[src/rtl/b3_pkg.sv]
// Shared trit definitions for the base-3 datapath: 2-bit trit type,
// its four codes, and the legality check used on load values.
package b3_pkg;

  typedef logic [1:0] trit_t;

  localparam trit_t T0 = 2'b00;
  localparam trit_t T1 = 2'b01;
  localparam trit_t T2 = 2'b10;
  localparam trit_t TX = 2'b11;

  function automatic logic trit_legal(input trit_t t);
    return (t != TX);
  endfunction

endpackage

[src/rtl/b3_incdec_cell.sv]
// One ternary digit of the counter: adds or subtracts the incoming
// carry/borrow and reports the carry/borrow into the next digit.
module b3_incdec_cell
  import b3_pkg::*;
(
  input  trit_t i_trit,
  input  logic  i_cin,
  input  logic  i_up,
  output trit_t o_trit,
  output logic  o_cout
);

  always_comb begin
    o_trit = i_trit;
    o_cout = 1'b0;
    if (i_cin) begin
      if (i_up) begin
        unique case (i_trit)
          T0:      o_trit = T1;
          T1:      o_trit = T2;
          T2:      begin o_trit = T0; o_cout = 1'b1; end
          default: o_trit = T0;
        endcase
      end else begin
        unique case (i_trit)
          T0:      begin o_trit = T2; o_cout = 1'b1; end
          T1:      o_trit = T0;
          T2:      o_trit = T1;
          default: o_trit = T0;
        endcase
      end
    end
  end

endmodule

[src/rtl/b3_counter.sv]
// N-trit base-3 up/down counter with checked parallel load and a
// terminal-count output that flags the cycle whose edge wraps.
module b3_counter
  import b3_pkg::*;
#(
  parameter int N = 4
) (
  input  logic           clock,
  input  logic           reset,
  input  logic           en,
  input  logic           up,
  input  logic           load,
  input  logic [2*N-1:0] din,
  output logic [2*N-1:0] q,
  output logic           tc,
  output logic           err
);

  logic [2*N-1:0] r_q;
  logic           r_err;
  logic [2*N-1:0] w_next;
  logic [N:0]     w_carry;
  logic [N-1:0]   w_legal;
  logic           w_din_ok;

  assign w_carry[0] = 1'b1;

  for (genvar i = 0; i < N; i++) begin : g_trit
    b3_incdec_cell u_cell (
      .i_trit (r_q[2*i +: 2]),
      .i_cin  (w_carry[i]),
      .i_up   (up),
      .o_trit (w_next[2*i +: 2]),
      .o_cout (w_carry[i+1])
    );
    assign w_legal[i] = trit_legal(din[2*i +: 2]);
  end

  assign w_din_ok = &w_legal;

  // Carry out of the top trit is set exactly when every trit sits at the
  // wrap value for the current direction (all 2s up, all 0s down).
  assign tc = en & ~load & w_carry[N];

  always_ff @(posedge clock) begin
    if (reset) begin
      r_q   <= '0;
      r_err <= 1'b0;
    end else if (load) begin
      if (w_din_ok) begin
        r_q   <= din;
        r_err <= 1'b0;
      end else begin
        r_err <= 1'b1;
      end
    end else if (en) begin
      r_q <= w_next;
    end
  end

  assign q   = r_q;
  assign err = r_err;

endmodule
[config.mk]
export PLATFORM = ihp-sg13g2
export DESIGN_NAME = b3_counter
export DESIGN_NICKNAME = d
export VERILOG_FILES = /design/src/rtl/b3_pkg.sv /design/src/rtl/b3_incdec_cell.sv /design/src/rtl/b3_counter.sv
export SDC_FILE = /design/constraint.sdc
export NUM_CORES = 1
export LEC_CHECK = 0
export CAP_MARGIN = 20
export CORE_AREA = 20 20 83 86
export CTS_CLUSTER_DIAMETER = 60
export CTS_CLUSTER_SIZE = 7
export DETAILED_ROUTE_END_ITERATION = 10
export DIE_AREA = 0 0 103 106
export DONT_BUFFER_PORTS = 1
export GPL_TIMING_DRIVEN = 0
export SLEW_MARGIN = 30
export SYNTH_ARGS = -nofsm -noshare
export SYNTH_HDL_FRONTEND = slang
export SYNTH_SLANG_ARGS = --single-unit
export TNS_END_PERCENT = 20
[constraint.sdc]
create_clock -name clock -period 2.75 [get_ports clock]
set_input_delay 0.55 -clock clock [delete_from_list [all_inputs] [get_ports clock]]
set_output_delay 0.55 -clock clock [all_outputs]
set_load 0.02 [all_outputs]
==> impl_results.md, run 1 <==
* Final critical delay including setup and external delays at 2.11 ns
* Largest driver fanout on the critical path at 8
* First DRT Iteration DRCs at 61
* Post-synthesis cell count at 77
* Max-slew headroom at the worst pin at 87.0%
* Maximum number of pins on one net before global-route repair at 9
* Max stage delay cell, worst path: sg13g2_nor3_1
* Class of the most critical hold timing path: flop to flop
* Total Routing Usage GR at 3.46%
* Buf/Inv on CP at 2
* Fraction of layout instances using a drive strength above 1 at 10.8%
* Transition time at the pin with the least slew margin at 0.325 ns
* Starting density of the core at 32.4%
* Pwr Total at 309 uW
* Outcome: complete, no violations
* Core Area at 3770 um2
* Total die area at 10900 um2
* Overflow left after global routing at 0
* Ordered list of cells on the worst path: buf_16 > buf_1 > xor2_1 > nor4_2 > nand2_1 > nor3_1
* Initial antenna violation count at 0
* Clock Root Buffer: sg13g2_buf_2
* Post-Syn Area at 1220 um2
* Endpoint arrival time on the critical path at 1.56 ns
* Flip-flop and latch area at 441 um2
* Final Slew Violations at 0
* Number of vias per cell at 6.09
* Width of the die at 103 um
* Footprint of the multi-input gates at 704 um2
* Delay of the slowest cell on the worst path at 0.29 ns
* Fraction of the yosys area taken by sequential cells at 36.1%
* Wire length of the first global-routing pass at 3950 um
* Number of cell rows at 16
* Pwr per Cell Area at 230 nW/um2
* Clock network latency to the later pin of the worst-skew pair at 0.17 ns
* Count of cells resized by post-cts repair at 0
* Worst-case vdd ir drop at 0.00182 V
* Antenna diode instance count at 0
* Overall routed net length at 2570 um
* Fin Setup TNS at 0 ns
* Max Cap Violations at 0
* WP data required at 2.20 ns
* Routed len/inst at 27.6 um
* Pins over their fanout limit at 0
* Standby leakage power at 154 nW
* Maximum buffer depth of the clock tree at 2
* Final worst clock skew at 0.0124 ns
* Number of global-route vias before repair at 590
* Number of failing setup endpoints in the final timing report at 0
* # port buffers at 0
* Post-layout net count at 107
* Final period utilization at 76.8%
* Well Taps at 0
* CTS H-tree depth at 1
* # hold bufs at CTS at 0
* Number of antenna-violating nets in the routed design at 0
* Type of origin of the critical path: input port
* Number of detailed-route iterations in the first pass at 3
* Clock sink count at 9
* Number of design rule violations left after detail routing at 0
* Number of distinct library cells after synthesis at 24
* Final-report hold violation count at 0
* Vias at 566
* TritonCTS clock tree: done
* Yosys warnings at 1
* Final estimated routing congestion in global placement at 0.508
* Filler Cells Inserted at 260
* Clock slew seen by the registers of the worst setup and hold paths at 0.05 ns
* Kind of capture point of the worst setup path: output pin
* Detailed placement HPWL at 2180 um
* I/O pin count at 23
* Achievable Freq at 0.473 GHz
* Category of the critical setup timing path: input port to output pin
* Number of buffers inserted during clock tree synthesis at 3
* Area growth from synthesis to layout at 9.81%
* Vertical die dimension at 106 um
* Avg Cell Area, Syn at 15.9 um2
* Top cell family by delay on the critical path: simple AND/OR/NAND/NOR gates
* Number of synthesized register bits at 9
* RSZ-0062 raised after global routing: no
* # Post-CTS Setup Buffers at 0
[sequential cells by signal, indices dropped and copies added (netlist names)]
register	count
err	1
q	8
[area by class of cell]
type                    count  area share (%)
plain buffers               4            5.14
clock buffers               3            2.03
clock inverters             1           0.406
multi-input cells          63            52.5
flip-flops and latches      9            32.9
tie cells                   9            4.87
repair buffers              4            2.17
[cells in the final DEF, fill, tap and decap left out, drive strengths merged, types with 2 or more instances in the layout]
cell,n
a21oi,2
a22oi,7
nand2,4
or3,2
mux2,4
nor2b,6
dfrbpq,9
buf,11
a221oi,4
tiehi,9
xor2,4
nor2,11
xnor2,4
nor3,9
[cell usage after synthesis, drive strengths merged]
library cell | number | area (um2)
and4 | 1 | 14.5
a22oi | 7 | 75.9
nor4 | 1 | 21.8
nand2b | 1 | 14.5
nand3 | 1 | 9.07
nand4 | 1 | 10.9
a221oi | 4 | 58.1
mux2 | 4 | 72.6
tiehi | 1 | 7.26
a21o | 1 | 14.5
xnor2 | 4 | 58.1
nor2 | 11 | 79.8
or3 | 2 | 27.2
buf | 4 | 68.9
xor2 | 4 | 58.1
nor2b | 6 | 54.4
nor3 | 9 | 81.6
dfrbpq | 9 | 441
nand2 | 4 | 29.0
a21oi | 2 | 23.6
[path summary, 6_finish.rpt]
kind | from | endpoint | slack [ns] | depth (start not counted)
worst max register to register | q[1] | q[4] | 1.64 | 4
worst min register to register | err | err | 0.38 | 2
worst min-delay path | err | err | 0.38 | 2
worst max-delay path | up | tc | 0.64 | 6
[kinds of logic after synthesis]
| logic type | share of synthesized area [%] |
|---|---|
| and+or+nand+nor | 28.1 |
| buffers and inverters | 5.65 |
| DFF | 36.1 |
| xor gates and xnor gates | 9.51 |
| muxes | 5.94 |
| other | 0.594 |
| AOI/OAI and AO/OA | 14.1 |
[layer usage]
layer   GRT usage, %  wire length (um)  part of all wire, %  vias to the layer above
Metal1             -                 -                    -                      309
Metal2          8.28              1370                   53                      257
Metal3          5.89              1190                   47                        0
Metal4             0                 0                    0                        0
Metal5             0                 0                    0                        -
[worst register-to-register path, stage by stage, from the launching register on]
cell and delay, ns:
sg13g2_dfrbpq_1 0.29, sg13g2_xor2_1 0.17, sg13g2_nor4_2 0.21, sg13g2_a21o_2 0.18, sg13g2_mux2_1 0.16
[power by group]
part	internal, mW	switching [mW]
Sequential	0.189	0.0158
Combinational	0.0262	0.0251
Clock	0.0228	0.0296
Total	0.238	0.0705
[per-stage QoR]
stage | cell area, um2 | worst slack, ns | util (%) | instances | hold slack, ns
floorplan | 1280 | 0.958 | - | 85 | 0.344
global placement | 1280 | 0.838 | 33.9 | 85 | 0.374
detailed placement | 1310 | 0.613 | 34.7 | 89 | 0.377
CTS | 1340 | 0.612 | 35.5 | 93 | 0.392
global route | 1340 | 0.503 | 35.5 | 93 | 0.421
finish | 1340 | 0.637 | 35.5 | 93 | 0.380
Power figures use the tool's default switching activity.
==> run 2: changes to the inputs <==
==> constraint.sdc (replaced) <==
create_clock -name clock -period 1.75 [get_ports clock]
set_input_delay 0.35 -clock clock [delete_from_list [all_inputs] [get_ports clock]]
set_output_delay 0.35 -clock clock [all_outputs]
set_load 0.02 [all_outputs]
==> run 2 against run 1 <==
  * Critical path depth did not move
  * Highest routed layer is now Metal4
  * Global-route usage did not move
  * Largest cell class unchanged
  * Critical endpoint unchanged
  * Core utilization rose by 0.38 points
  * Clock power rose by 53%
  * Largest power group unchanged
  * Total power rose by 57%
==> impl_results.md, run 2 (synthesis results as in run 1) <==
* Outcome: complete, no violations (unchanged)
* Worst-case vdd ir drop at 0.00273 V (was 0.00182 V)
* Most common cell after layout, fill and taps aside: sg13g2_nor2_1 (unchanged)
* Footprint of the multi-input gates at 711 um2 (was 704 um2)
* # port buffers at 0 (unchanged)
* Final-report hold violation count at 0 (unchanged)
* Number of design rule violations left after detail routing at 0 (unchanged)
* Top library cells by usage in the layout, fill and taps aside: sg13g2_nor2_1 (11), sg13g2_dfrbpq_1 (9), sg13g2_tiehi (9) (was sg13g2_nor2_1 (11), sg13g2_nor3_1 (9), sg13g2_dfrbpq_1 (9), sg13g2_tiehi (9), sg13g2_a22oi_1 (7))
* Number of detailed-route iterations in the first pass at 4 (was 3)
* Category of the critical setup timing path: input port to output pin (unchanged)
* CTS H-tree depth at 1 (unchanged)
* Width of the die at 103 um (unchanged)
* Worst setup slack after placement at 0.0126 ns (was 0.613 ns)
* Overflow left after global routing at 0 (unchanged)
* Number of flip-flops in the largest register at 8 (unchanged)
* Maximum buffer depth of the clock tree at 2 (unchanged)
* Number of antenna-violating nets in the routed design at 0 (unchanged)
* Core utilization of the finished layout at 35.9% (was 35.5%)
* Final estimated routing congestion in global placement at 0.508 (unchanged)
* Final period utilization at 93.0%
* Clock network latency to the later pin of the worst-skew pair at 0.16 ns (was 0.17 ns)
* Top cell family by delay on the critical path: simple AND/OR/NAND/NOR gates (unchanged)
* Detailed placement HPWL at 2180 um (unchanged)
* Final-layout worst hold slack at 0.344 ns (was 0.380 ns)
* Number of failing setup endpoints in the final timing report at 0 (unchanged)
* Delay of the slowest cell on the worst path at 0.22 ns (was 0.29 ns)
* Vias at 571 (was 566)
* Wire length of the first global-routing pass at 3950 um (unchanged)
* Fin Setup TNS at 0 ns (unchanged)
* Number of placed instances, taps included at 89 (unchanged)
* Total die area at 10900 um2 (unchanged)
* Clock Root Buffer: sg13g2_buf_2 (unchanged)
* Number of global-route vias before repair at 590 (unchanged)
* Achievable Freq at 0.614 GHz
* Largest driver fanout on the critical path at 8 (unchanged)
* WP data required at 1.40 ns (was 2.20 ns)
* Clock sink count at 9 (unchanged)
* Kind of capture point of the worst setup path: output pin (unchanged)
* TritonCTS clock tree: done (unchanged)
* Class of the most critical hold timing path: input port to flop (was flop to flop)
* Pins over their fanout limit at 0 (unchanged)
* I/O pin count at 23 (unchanged)
* Antenna diode instance count at 0 (unchanged)
* Placed standard-cell area at 1310 um2 (unchanged)
* Max-slew headroom at the worst pin at 88.4% (was 87.0%)
* Post-layout net count at 108 (was 107)
* Maximum number of pins on one net before global-route repair at 9 (unchanged)
* Ordered list of cells on the worst path: buf_16 > buf_1 > xor2_1 > nor4_2 > nand2_1 > nor3_2 (was buf_16 > buf_1 > xor2_1 > nor4_2 > nand2_1 > nor3_1)
* Non-filler instance count after layout at 94 (was 93)
* Pwr Total at 486 uW (was 309 uW)
* Type of origin of the critical path: input port (unchanged)
* Number of cell rows at 16 (unchanged)
* Fraction of layout instances using a drive strength above 1 at 11.7% (was 10.8%)
* Standby leakage power at 153 nW (was 154 nW)
* Starting density of the core at 32.4% (unchanged)
* Well Taps at 0 (unchanged)
* Area growth from synthesis to layout at 11.0% (was 9.81%)
* Pwr per Cell Area at 358 nW/um2 (was 230 nW/um2)
* Max Cap Violations at 0 (unchanged)
* Final worst clock skew at 0.0101 ns (was 0.0124 ns)
* Routed len/inst at 27.7 um (was 27.6 um)
* Vertical die dimension at 106 um (unchanged)
* Transition time at the pin with the least slew margin at 0.290 ns (was 0.325 ns)
* Final WS setup at 0.122 ns (was 0.637 ns)
* Filler Cells Inserted at 263 (was 260)
* Total Routing Usage GR at 3.46% (unchanged)
* Clock slew seen by the registers of the worst setup and hold paths at 0.06 ns (was 0.05 ns)
* Overall routed net length at 2610 um (was 2570 um)
* Endpoint arrival time on the critical path at 1.28 ns (was 1.56 ns)
* First DRT Iteration DRCs at 30 (was 61)
* Number of vias per cell at 6.07 (was 6.09)
* Post-route cell area at 1360 um2 (was 1340 um2)
* Flip-flop and latch area at 441 um2 (unchanged)
* Final critical delay including setup and external delays at 1.63 ns
* Initial antenna violation count at 0 (unchanged)
* Final Slew Violations at 0 (unchanged)
* Buf/Inv on CP at 2 (unchanged)
* Number of buffers inserted during clock tree synthesis at 3 (unchanged)
* Max stage delay cell, worst path: sg13g2_nor4_2 (was sg13g2_nor3_1)
* Core Area at 3770 um2 (unchanged)
* RSZ-0062 raised after global routing: no (unchanged)
-- run 2: layout make-up --
cell class	count	area share, %
multi-input combinational	63	52.5
sequential	9	32.5
buffer	4	5.09
tie	9	4.82
timing repair buffer	5	2.68
clock buffer	3	2.01
clock inverter	1	0.402
-- run 2: power breakdown --
part | internal [mW] | switching, mW
Combinational | 0.0421 | 0.0404
Sequential | 0.297 | 0.0252
Clock | 0.0358 | 0.0445
-- run 2: timing repair --
action | 4_1_cts | 5_1_grt
endpoints found under the setup margin | 0 | 1
setup buffers | 0 | 1
resized for setup | 0 | 1
hold buffers | 0 | 0
-- run 2: final timing paths --
check,from,endpoint,slack (ns),depth (start not counted)
hold / removal,reset,q[4],0.34,2
setup reg to reg,q[1],q[4],0.63,4
hold reg to reg,err,err,0.38,2
setup / recovery,up,tc,0.12,6
-- run 2: routing by layer --
layer	vias to the layer above	wire length, um	global-route usage, %
Metal5	-	0	0
Metal4	0	19	0
Metal1	312	-	-
Metal2	255	1390	8.28
Metal3	4	1200	5.89
